### src/rtl/lfsr_code_gen_if.sv
// ============================================================================
// lfsr_code_gen_if : control/observation bundle for the LFSR code generator
// Rev 1.0
// ============================================================================
`default_nettype none

interface lfsr_code_gen_if #(
  parameter int unsigned WIDTH = 32
);
  logic             load_enable;
  logic             shift_enable;
  logic [WIDTH-1:0] seed;
  logic             Q;
  logic [WIDTH-1:0] state;

  modport master (
    output load_enable,
    output shift_enable,
    output seed,
    input  Q,
    input  state
  );

  modport slave (
    input  load_enable,
    input  shift_enable,
    input  seed,
    output Q,
    output state
  );
endinterface

`default_nettype wire

### src/rtl/lfsr_code_gen.sv
// ============================================================================
// lfsr_code_gen : loadable Fibonacci LFSR, left-shifting, MSB on serial output
// Rev 1.0
// ============================================================================
`default_nettype none

module lfsr_code_gen #(
  parameter int unsigned      WIDTH        = 32,
  parameter logic [WIDTH-1:0] TAPS         = 32'h80200003,
  parameter logic [WIDTH-1:0] DEFAULT_SEED = 32'h00000001
) (
  input  wire logic      clk,
  input  wire logic      rst_n,
  lfsr_code_gen_if.slave bus
);

  logic [WIDTH-1:0] state_q;
  logic [WIDTH-1:0] state_d;
  logic             w_fb;

  // An all-zero seed would lock the register up, so it is replaced.
  always_comb begin
    w_fb    = ^(state_q & TAPS);
    state_d = state_q;
    if (bus.load_enable) begin
      state_d = (bus.seed == '0) ? DEFAULT_SEED : bus.seed;
    end else if (bus.shift_enable) begin
      state_d = {state_q[WIDTH-2:0], w_fb};
    end
  end

  always_ff @(posedge clk) begin
    if (!rst_n) begin
      state_q <= DEFAULT_SEED;
    end else begin
      state_q <= state_d;
    end
  end

  assign bus.state = state_q;
  assign bus.Q     = state_q[WIDTH-1];

endmodule

`default_nettype wire

### src/flat_wrapper.sv
// flat-port wrapper written by rule: the top's interface ports become plain ports
module lfsr_code_gen_flat 
#(
  parameter int unsigned      WIDTH        = 32,
  parameter logic [WIDTH-1:0] TAPS         = 32'h80200003,
  parameter logic [WIDTH-1:0] DEFAULT_SEED = 32'h00000001
)
  (clk, rst_n, bus_load_enable, bus_shift_enable, bus_seed, bus_Q, bus_state);
  lfsr_code_gen_if #(.WIDTH(WIDTH)) bus_i ();
  input  wire logic clk;
  input  wire logic rst_n;
  input wire logic [$bits(bus_i.load_enable)-1:0] bus_load_enable;
  input wire logic [$bits(bus_i.shift_enable)-1:0] bus_shift_enable;
  input wire logic [$bits(bus_i.seed)-1:0] bus_seed;
  output wire logic [$bits(bus_i.Q)-1:0] bus_Q;
  output wire logic [$bits(bus_i.state)-1:0] bus_state;
  assign bus_i.load_enable = bus_load_enable;
  assign bus_i.shift_enable = bus_shift_enable;
  assign bus_i.seed = bus_seed;
  assign bus_Q = bus_i.Q;
  assign bus_state = bus_i.state;
  lfsr_code_gen #(.WIDTH(WIDTH), .TAPS(TAPS), .DEFAULT_SEED(DEFAULT_SEED)) u_core (.clk(clk), .rst_n(rst_n), .bus(bus_i));
endmodule
### config.mk
export PLATFORM = ihp-sg13g2
export DESIGN_NAME = lfsr_code_gen_flat
export DESIGN_NICKNAME = d
export VERILOG_FILES = /design/src/rtl/lfsr_code_gen_if.sv /design/src/rtl/lfsr_code_gen.sv /design/src/flat_wrapper.sv
export SDC_FILE = /design/constraint.sdc
export NUM_CORES = 1
export LEC_CHECK = 0
export ABC_CLOCK_PERIOD_IN_PS = 870
export BUFFER_PORTS_ARGS = -buffer_cell sg13g2_buf_2
export CAP_MARGIN = 25
export CELL_PAD_IN_SITES_DETAIL_PLACEMENT = 1
export CELL_PAD_IN_SITES_GLOBAL_PLACEMENT = 2
export CORE_MARGIN = 25
export CORE_UTILIZATION = 30
export CTS_CLUSTER_DIAMETER = 150
export DETAILED_ROUTE_END_ITERATION = 12
export GPL_TIMING_DRIVEN = 0
export PLACE_DENSITY_LB_ADDON = 0.1
export REMOVE_ABC_BUFFERS = 1
export SYNTH_ARGS = -nofsm -noshare
export SYNTH_HDL_FRONTEND = slang
export SYNTH_SLANG_ARGS = --single-unit
export TNS_END_PERCENT = 30
### constraint.sdc
create_clock -name clk -period 0.87 [get_ports clk]
set_input_delay 0.1305 -clock clk [delete_from_list [all_inputs] [get_ports clk]]
set_output_delay 0.1305 -clock clk [all_outputs]
set_load 0.1 [all_outputs]
; After elaboration in Yosys (flattened, before gate mapping)
; Index checks and enable logic that the tools add are counted.
[classes]
n_lt_le_gt_ge = 0
n_eq_ne = 0
n_addsub = 0
n_div = 0
reduce_logical = 3
shifts = 0
bitwise_logic = 0
n_mul = 0
mux = 3
[op_table]
columns = op, n
row1 = two-way mux 32 bit, 3
row2 = logical NOT 32 bit, 1
row3 = XOR reduction 32 bit, 1
row4 = nonzero test 2 bit, 1
[word_totals]
mem_bits_ro = 0
in_bits = 36
word_cells = 7
memories = 0
output_inout_bits = 33
register_bits = 32
mem_bits_rw = 0
latchBits = 0

; Logic depth before layout (Yosys ltp)
; Gate-level depths: netlist of run 1.
[depth]
depth_word = 3
depth_mapped = 6

; Worst setup path after synthesis of run 1
; No wires, ideal clock.
[synth_path]
path_kind = register to register
from = register u_core.state_q[1] (netlist: u_core.bus.state[1])
to = register u_core.state_q[0] (netlist: u_core.bus.state[0])
path_stages_with_launch = 5
setup_slack_ns = -0.283
setup_time_ns = 0.127
required_time_ns = 0.743
arrival_time_ns = 1.026
n_path_buf = 0
cell_sequence = dfrbpq_1 xnor2_1 mux2_1 xor2_1 a22oi_1
[synth_via]
elab_chain_cells = 3
[synth_lines]
columns = item, line_no
row1 = "start, declared", lfsr_code_gen.sv:17  ; logic [WIDTH-1:0] state_q;
row2 = "start signal, assigned", lfsr_code_gen.sv:36  ; state_q <= state_d;
row3 = XOR reduction 32 bit, lfsr_code_gen.sv:23  ; w_fb = ^(state_q & TAPS);
row4 = two-way mux 32 bit, lfsr_code_gen.sv:27  ; end else if (bus.shift_enable) begin
row5 = two-way mux 32 bit, lfsr_code_gen.sv:25  ; if (bus.load_enable) begin
; Every way passes these cells. The select of a mux whose other input is x is not followed.
; A chain may end at the register's enable or synchronous reset.

; Worst setup path after layout of run 1
[layout_path]
from = input port bus_shift_enable
to = register u_core.state_q[0] (netlist: u_core.bus.state[0])
[layout_via]
elab_chain_cells = 1
[layout_lines]
columns = item, line_no
row1 = "start, declared", flat_wrapper.sv:13  ; input wire logic [$bits(bus_i.shift_enable)-1:0] bus_shift_enable;
row2 = nonzero test 2 bit (no line), n/a
; Every way passes these cells.

==> reports/metrics.cfg, run 1 <==
[status]
status = finished clean

[global_routing]
grt_overflow = 0
grt_antenna_before_repair = 0
grt_max_degree = 9
grt_pass1_vias = 1964
grt_util_all_layers_pct = 5.015
grt_pass1_wl_um = 13980

[critical_path]
crit_path_end_kind = flip-flop
path_class = in2reg
worstPathArrival_ns = 0.91
setup.worst_path.start_class = input port
crit_required_ns = 0.97
critPathMaxFanout = 8

[synthesis]
syn_area_sq_um = 3611
avgSynthCellArea_sq_um = 15.91
yosys.area.top_type_share_pct = 43.42
yosys_warnings = 1
synth.largest_area_cell = dfrbpq_1
synth_seq_area_share_pct = 43.42
netlist-cell-type-count = 23
ys_ff_latch = 32
yosys-top-cells-area = dfrbpq_1, nor2b_2, a21oi_1
synth_cells = 227
synth_flop_cell = dfrbpq_1

[timing]
grt_setup_unrepaired = yes
final_hold_viol_count = 0
maxSlewHeadroom_pct = 91.03
final_max_slew_viol_count = 0
timing.final.crit_share_pct = 93.79
max_freq_mhz = 1226
worst_pin_slew_ns = 0.2250
finClkSkew_ns = 0.002039
period_needed_ns = 0.8160
drv_fanout = 0
finalSetupViolations = 0

[final_layout]
nets = 379
final_cell_mix = buf_2, nand2_1, tiehi
largest_reg_flops = 32
utilization_pct = 39.66
drive_gt1_share_pct = 38.12
diodes = 0
final_common_cell = buf_2
area_growth_pct = 26.68

[worst_hold_path]
worst_hold_path_type = in2reg

[floorplanning]
die-area_sq_um = 25510
initial_utilization_pct = 31.31
die_w_um = 159.7
io_pins = 69
fp-row-count = 28
die_y_um = 159.7
core_sq_um = 11530
nWellTaps = 0

[cts]
htree_levels = 3
clockBufferDepth = 2
clock-root-buffer = buf_4
cts_made_buffers = 9
clk-insertion-delay-late_ns = 0.22
hold_buffers = 0
clock_sinks = 32
cts_setup_buffers = 0
clkTransAtPathRegs_ns = 0.04
cts_tree = built

[routing]
metal3_length_um = 4344
wirelength_metal2_um = 4899
drcViolationCount = 0
metal4_length_um = 18
first_pass_iters = 4
vias = 1780
post_drt_wl_per_cell_um = 27.16
wl_um = 9262
drtIter0Drc = 59
ant_nets = 0
highest_layer = Metal4
routed_via_density = 5.220

[job]
max_cap_violations = 0

[power_and_ir_drop]
p_per_area_nw_per_um2 = 792.3
p_total_w = 0.003624
leakage_nw = 426.8
ir_drop_v = 0.005932

[placed_design]
gp_congestion = 0.5045
dp_hpwl_um = 7520
io_buffers = 68

[where the power goes]
| part | switching (W) | internal, W | total (W) |
|---|---|---|---|
| registers | 0.0000408 | 0.00208 | 0.00212 |
| clock network | 0.000373 | 0.000378 | 0.000752 |
| logic | 0.000506 | 0.000246 | 0.000751 |
[critical path: stages]
cell,delay (ns)
buf_2,0.07
buf_2,0.12
buf_8,0.11
buf_4,0.11
nand2b_1,0.06
mux2_1,0.13
xor2_1,0.10
a22oi_1,0.08
[final cells by class]
class	instances	area, sq um
Clock buffer	9	130.6
Sequential cell	32	1571
Timing Repair Buffer	93	894.5
Tie cell	32	232.2
Multi-Input combinational cell	175	1745
Fill cell	856	6958
[synthesized netlist by cell type (2+ instances only)]
library cell and number:
nor2b_2 29, nand4_1 2, buf_2 5, o21ai_1 31, dfrbpq_1 32, buf_8 9, nand2_1 33, buf_1 4
nor2b_1 3, nor4_2 6, a21oi_1 31, and2_1 31
[metal layers]
layer	global-route usage [%]	vias up
Metal5	0	-
Metal4	0	0
Metal3	8.208	4
Metal2	12.28	795
Metal1	-	981
[through the flow]
stage / cells / area [sq um] / setup slack [ns] / hold WS, ns / setup TNS [ns]
6_report: 341 / 4574 / 0.05404 / 0.1114 / 0
5_1_grt: 341 / 4574 / -0.01370 / 0.09093 / -0.01370
4_1_cts: 341 / 4509 / 0.0006752 / 0.09850 / 0
3_5_place_dp: 332 / 4333 / -0.4708 / 0.3369 / -9.887
3_3_place_gp: 307 / 4151 / -0.4635 / 0.3346 / -12.03
2_1_floorplan: 239 / 3534 / -0.4626 / 0.2170 / -4.475
[cells by family (layout without fill, tap and decap cells)]
family,after synthesis,in the layout,synth area share [%]
multiplexers,1,1,0.5025
flip-flops,32,32,43.42
AND/OR/NAND/NOR,109,109,30.85
buffers and inverters,19,102,8.342
other,1,32,0.2010
AO/OA/AOI/OAI,63,63,15.88
XOR/XNOR,2,2,0.8040
[path summary, 6_finish.rpt]
| check | from | endpoint | slack, ns | cells after the start |
|---|---|---|---|---|
| worst min register to register | u_core.bus.state[0] | u_core.bus.state[0] | 0.41 | 2 |
| worst max-delay path | bus_shift_enable | u_core.bus.state[0] | 0.05 | 8 |
| worst min-delay path | bus_seed[0] | u_core.bus.state[0] | 0.11 | 3 |
| worst max register to register | u_core.bus.state[21] | u_core.bus.state[0] | 0.06 | 4 |
[timing repair]
action	in CTS	in global routing
setup endpoints to repair	23	13
pin swaps	0	0
cloned	0	0
resized for setup	17	13
Power figures use the tool's default switching activity.
==> run 2, diff against run 1 <==
- ABC_AREA: unset -> 1
==> reports/metrics.cfg, run 2 <==
[status]
status = finished clean  ; unchanged

[cts]
cts_made_buffers = 9  ; unchanged
clock-root-buffer = buf_4  ; unchanged
cts_tree = built  ; unchanged
clock_sinks = 32  ; unchanged
clockBufferDepth = 2  ; unchanged
clk-insertion-delay-late_ns = 0.22  ; about the same
htree_levels = 3  ; unchanged
clkTransAtPathRegs_ns = 0.04  ; about the same

[routing]
vias = 1808  ; was 1780
wl_um = 9495  ; was 9262 um
drtIter0Drc = 65  ; was 59
drcViolationCount = 0  ; unchanged
ant_nets = 0  ; unchanged
post_drt_wl_per_cell_um = 27.21  ; was 27.16 um
first_pass_iters = 4  ; unchanged
routed_via_density = 5.181  ; was 5.220

[global_routing]
grt_pass1_wl_um = 14310  ; was 13980 um
grt_pass1_vias = 2005  ; was 1964
grt_antenna_before_repair = 0  ; unchanged
grt_util_all_layers_pct = 5.478  ; was 5.015%
grt_max_degree = 9  ; unchanged
grt_overflow = 0  ; unchanged

[floorplanning]
io_pins = 69  ; unchanged
core_sq_um = 10830  ; was 11530 sq um
nWellTaps = 0  ; unchanged
die_w_um = 156.7  ; was 159.7 um
die_y_um = 156.7  ; was 159.7 um
initial_utilization_pct = 31.57  ; was 31.31%
die-area_sq_um = 24570  ; was 25510 sq um
fp-row-count = 27  ; was 28

[critical_path]
path_class = reg2out  ; was in2reg
r2r-end = u_core.bus.state[0]  ; unchanged
setup.worst_path.start_class = flip-flop  ; was input port
slowest_stage = buf_2  ; was mux2_1
crit_path_end_kind = primary output  ; was flip-flop
rrSetupSlack_ns = 0.13  ; was 0.06 ns
worstSetupPathDepth = 1  ; was 8
r2r_cells = 5  ; was 4
critical-path-top-delay-family = buffers and inverters  ; unchanged
critPathMaxFanout = 4  ; was 8
crit_start = u_core.bus.state[21]  ; was bus_shift_enable
crit_required_ns = 0.74  ; was 0.97 ns
worstPathCellList = buf_2  ; was buf_2 -> buf_2 -> buf_8 -> buf_4 -> nand2b_1 -> mux2_1 -> xor2_1 -> a22oi_1
crit_path_max_incr_delay_ns = 0.24  ; was 0.13 ns
r2r_start = u_core.bus.state[1]  ; was u_core.bus.state[21]
worstPathArrival_ns = 0.67  ; was 0.91 ns
crit_buf_inv = 1  ; was 4

[synthesis]
netlist-cell-type-count = 18  ; was 23
avgSynthCellArea_sq_um = 14.36  ; was 15.91 sq um
ys_ff_latch = 32  ; unchanged
syn_area_sq_um = 3418  ; was 3611 sq um
synth_cells = 238  ; was 227
synth_seq_area_share_pct = 45.86  ; was 43.42%
synth_flop_cell = dfrbpq_1  ; unchanged
yosys_warnings = 1  ; unchanged
yosys.area.top_type_share_pct = 45.86  ; was 43.42%
yosys-top-cells-area = dfrbpq_1, a221oi_1, nor2_1  ; was dfrbpq_1, nor2b_2, a21oi_1
synth_commonest_cells = inv_1, nor2_1, dfrbpq_1, a221oi_1, o21ai_1  ; was nand2_1, dfrbpq_1, a21oi_1, and2_1, o21ai_1
yosysMostFrequentCell = inv_1  ; was nand2_1
synth.largest_area_cell = dfrbpq_1  ; unchanged

[power_and_ir_drop]
power_switching_w = 0.001070  ; was 0.0009195 W
p_int_w = 0.002709  ; was 0.002704 W
leakage_nw = 389.3  ; was 426.8 nW
p_seq_share_pct = 57.3  ; was 58.5%
ir_drop_v = 0.007303  ; was 0.005932 V
p_comb_share_pct = 22.8  ; was 20.7%
sw_frac_of_total_pct = 28.31  ; was 25.37%
p_total_w = 0.003780  ; was 0.003624 W
p_per_area_nw_per_um2 = 863.0  ; was 792.3 nW/um^2
clockPowerShare_pct = 19.8  ; was 20.7%

[timing]
setup_slack_ns = 0.06527  ; was 0.05404 ns
finalSetupViolations = 0  ; unchanged
final_hold_viol_count = 0  ; unchanged
maxSlewHeadroom_pct = 91.13  ; was 91.03%
timing.final.crit_share_pct = 92.50  ; was 93.79%
period_needed_ns = 0.8047  ; was 0.8160 ns
tns_ns = 0  ; unchanged
grt_setup_unrepaired = no  ; was yes
max_freq_mhz = 1243  ; was 1226 MHz
drv_fanout = 0  ; unchanged
finClkSkew_ns = 0.004064  ; was 0.002039 ns
worst_pin_slew_ns = 0.2224  ; was 0.2250 ns
final_max_slew_viol_count = 0  ; unchanged

[final_layout]
multi_input_area_sq_um = 1277  ; was 1745 sq um
stdcell_count = 349  ; was 341
diodes = 0  ; unchanged
final_common_cell = buf_2  ; unchanged
fillerInstances = 821  ; was 856
nets = 387  ; was 379
seq_area_sq_um = 1568  ; was 1571 sq um
largest_reg_flops = 32  ; unchanged
drive_gt1_share_pct = 25.50  ; was 38.12%
area_growth_pct = 28.13  ; was 26.68%
final_area_sq_um = 4380  ; was 4574 sq um
final_cell_mix = buf_2, inv_1, nor2_1  ; was buf_2, nand2_1, tiehi

[placed_design]
gp_congestion = 0.4935  ; was 0.5045
post-place-ws_ns = -0.6272  ; was -0.4708 ns
dp_cells = 343  ; was 332
placed_area_sq_um = 4171  ; was 4333 sq um
io_buffers = 68  ; unchanged
dp_hpwl_um = 7620  ; was 7520 um

[worst_hold_path]
worst_hold_path_type = in2reg  ; unchanged
whs_path_depth = 2  ; was 3
min_to = u_core.bus.state[22]  ; was u_core.bus.state[0]
hp-start = bus_shift_enable  ; was bus_seed[0]

[job]
max_cap_violations = 0  ; unchanged

## run 2: repair_timing
action / CTS / global route
pin swaps: 1 / 0
hold buffers: 0 / 0
setup buffers: 1 / 0
gates resized for setup: 21 / 2
endpoints found under the setup margin: 32 / 2
## run 2: area by class of cell
class	instances	share of cell area, %
Multi-Input combinational cell	132	29.16
Timing Repair Buffer	90	20.01
Tie cell	32	5.302
Sequential cell	32	35.79
Inverter	54	6.752
Clock buffer	9	2.983
## run 2: per-layer routing
metal	wire length (um)	global-route usage, %
Metal5	0	0
Metal4	55	0
Metal3	4355	8.896
Metal2	5084	13.52
## run 2: power by group through the flow
stage          Combinational, W  Clock [W]  Sequential, W
6_report               0.000862   0.000750        0.00217
5_1_grt                0.000928   0.000844        0.00218
4_1_cts                0.000869   0.000783        0.00217
3_5_place_dp           0.000847          0        0.00219
3_3_place_gp           0.000819          0        0.00219
2_1_floorplan          0.000175          0        0.00258
## run 2: worst max path at each step
stage                                 endpoint  slack [ns]
after floorplan            u_core.bus.state[0]       -0.51
after global placement    u_core.bus.state[14]       -0.65
after detailed placement  u_core.bus.state[23]       -0.63
after CTS                         bus_state[0]        0.03
after global routing             bus_state[31]       0.007
final                            bus_state[21]        0.07
## run 2: kinds of logic (layout without fill, tap and decap cells)
kind of cell	count (synthesis)	after routing	synth area share, %
AOI/OAI and AO/OA	64	64	21.92
buffers and inverters	73	153	16.56
DFF	32	32	45.86
xor gates and xnor gates	3	3	1.274
other	1	32	0.2123
and+or+nand+nor	65	65	14.17
## run 2: worst register-to-register path: stages (launching register included)
cell      delay [ns]
dfrbpq_1        0.23
xnor2_1         0.12
xnor2_1         0.11
a21oi_1         0.08
nand2_1         0.05
nand2_1         0.04
## run 2: through the flow
| stage | util, % | hold slack, ns |
|---|---|---|
| global placement | 36.85 | 0.3008 |
| finish | 40.46 | 0.1227 |
| global route | 40.46 | 0.1109 |
| CTS | 40.36 | 0.1139 |
| floorplan | - | 0.2071 |
| detailed placement | 38.53 | 0.3079 |
==> run 3, diff against run 2 <==
- CORE_UTILIZATION: 30 -> 31
- GPL_TIMING_DRIVEN: 0 -> unset
==> reports/metrics.cfg, run 3 (synthesis gave the netlist of run 2 again) <==
[status]
status = finished clean  ; unchanged

[final_layout]
largest_reg_flops = 32  ; unchanged
area_growth_pct = 28.98  ; was 28.13%
drive_gt1_share_pct = 25.70  ; was 25.50%
diodes = 0  ; unchanged
final_common_cell = buf_2  ; unchanged
utilization_pct = 41.47  ; was 40.46%
nets = 396  ; was 387
final_cell_mix = buf_2, inv_1, nor2_1  ; unchanged
multi_input_area_sq_um = 1277  ; unchanged
seq_area_sq_um = 1568  ; unchanged
fillerInstances = 827  ; was 821
stdcell_count = 358  ; was 349

[global_routing]
grt_max_degree = 9  ; unchanged
grt_overflow = 0  ; unchanged
grt_pass1_wl_um = 14410  ; was 14310 um
grt_util_all_layers_pct = 5.568  ; was 5.478%
grt_antenna_before_repair = 0  ; unchanged
grt_pass1_vias = 2046  ; was 2005

[timing]
max_freq_mhz = 1238  ; was 1243 MHz
timing.final.crit_share_pct = 92.87  ; was 92.50%
final_hold_viol_count = 0  ; unchanged
finClkSkew_ns = 0.005763  ; was 0.004064 ns
grt_setup_unrepaired = no  ; unchanged
finalSetupViolations = 0  ; unchanged
final_max_slew_viol_count = 0  ; unchanged
maxSlewHeadroom_pct = 90.99  ; was 91.13%
tns_ns = 0  ; unchanged
period_needed_ns = 0.8080  ; was 0.8047 ns
setup_slack_ns = 0.06205  ; was 0.06527 ns
worst_pin_slew_ns = 0.2260  ; was 0.2224 ns
drv_fanout = 0  ; unchanged

[placed_design]
post-place-ws_ns = 0.004869  ; was -0.6272 ns
gp_congestion = 0.5112  ; was 0.4935
dp_hpwl_um = 7979  ; was 7620 um
io_buffers = 68  ; unchanged
dp_cells = 349  ; was 343

[critical_path]
slowest_stage = buf_2  ; unchanged
critPathMaxFanout = 3  ; was 4
setup.worst_path.start_class = flip-flop  ; unchanged
path_class = reg2out  ; unchanged
crit_start = u_core.bus.state[7]  ; was u_core.bus.state[21]
worstPathCellList = buf_2  ; unchanged
critical-path-top-delay-family = buffers and inverters  ; unchanged
worstPathArrival_ns = 0.68  ; was 0.67 ns
crit_path_max_incr_delay_ns = 0.24  ; about the same
crit_buf_inv = 1  ; unchanged
r2r_start = u_core.bus.state[31]  ; was u_core.bus.state[1]
crit_required_ns = 0.74  ; about the same
crit_path_end_kind = primary output  ; unchanged

[routing]
vias = 1802  ; was 1808
ant_nets = 0  ; unchanged
wl_um = 9448  ; was 9495 um
post_drt_wl_per_cell_um = 26.39  ; was 27.21 um
drtIter0Drc = 88  ; was 65
first_pass_iters = 4  ; unchanged
routed_via_density = 5.034  ; was 5.181
drcViolationCount = 0  ; unchanged

[floorplanning]
core_sq_um = 10630  ; was 10830 sq um
die_y_um = 155.0  ; was 156.7 um
nWellTaps = 0  ; unchanged
fp-row-count = 27  ; unchanged
initial_utilization_pct = 32.16  ; was 31.57%
die-area_sq_um = 24030  ; was 24570 sq um
die_w_um = 155.0  ; was 156.7 um
io_pins = 69  ; unchanged

[power_and_ir_drop]
p_total_w = 0.003776  ; was 0.003780 W
leakage_nw = 369.7  ; was 389.3 nW
p_per_area_nw_per_um2 = 856.5  ; was 863.0 nW/um^2
ir_drop_v = 0.007956  ; was 0.007303 V

[cts]
clk-insertion-delay-late_ns = 0.22  ; about the same
clock-root-buffer = buf_4  ; unchanged
clockBufferDepth = 2  ; unchanged
clock_sinks = 32  ; unchanged
cts_setup_buffers = 0  ; was 1
cts_tree = built  ; unchanged
clkTransAtPathRegs_ns = 0.04  ; about the same
htree_levels = 3  ; unchanged
cts_made_buffers = 9  ; unchanged

[job]
max_cap_violations = 0  ; unchanged

[worst_hold_path]
worst_hold_path_type = in2reg  ; unchanged
hp-start = bus_seed[14]  ; was bus_shift_enable

## run 3: cell count changes in the layout (fill, tap and decap cells not counted), sizes merged
cell  before  now
buf       99  108
## run 3: final timing paths
path	depth (start not counted)	end	slack, ns
setup reg to reg	5	u_core.bus.state[0]	0.12
hold reg to reg	2	u_core.bus.state[11]	0.32
hold / removal	3	u_core.bus.state[14]	0.13
setup / recovery	1	bus_state[7]	0.06
## run 3: stage by stage
stage	cell area, sq um	hold WS, ns
after floorplan	3373	0.2071
after global placement	4257	0.3036
after detailed placement	4257	0.3074
after CTS	4402	0.1173
after global routing	4409	0.1165
final	4409	0.1295
## run 3: power breakdown
part | total, W | internal (W) | switching (W)
clock | 0.000739 | 0.000378 | 0.000360
combinational | 0.000870 | 0.000223 | 0.000647
sequential | 0.00217 | 0.00211 | 0.0000565
## run 3: area by class of cell
class / instances / area share, %
sequential: 32 / 35.56
multi-input combinational: 132 / 28.97
timing repair buffer: 99 / 20.53
inverter: 54 / 6.708
tie: 32 / 5.267
clock buffer: 9 / 2.963
## run 3: routing by layer
layer	wire [um]	track usage [%]
Metal5	0	0
Metal4	139	0
Metal3	4278	8.927
Metal2	5029	13.90
## run 3: repair_timing
action	in CTS	in global routing
endpoints found under the setup margin	1	2
resized for setup	2	2
hold endpoints to repair	0	0
hold buffers	0	0
## run 3: tightest hold or removal path: stages
cell and delay, ns:
buf_2 0.06, o21ai_1 0.09, a221oi_1 0.03
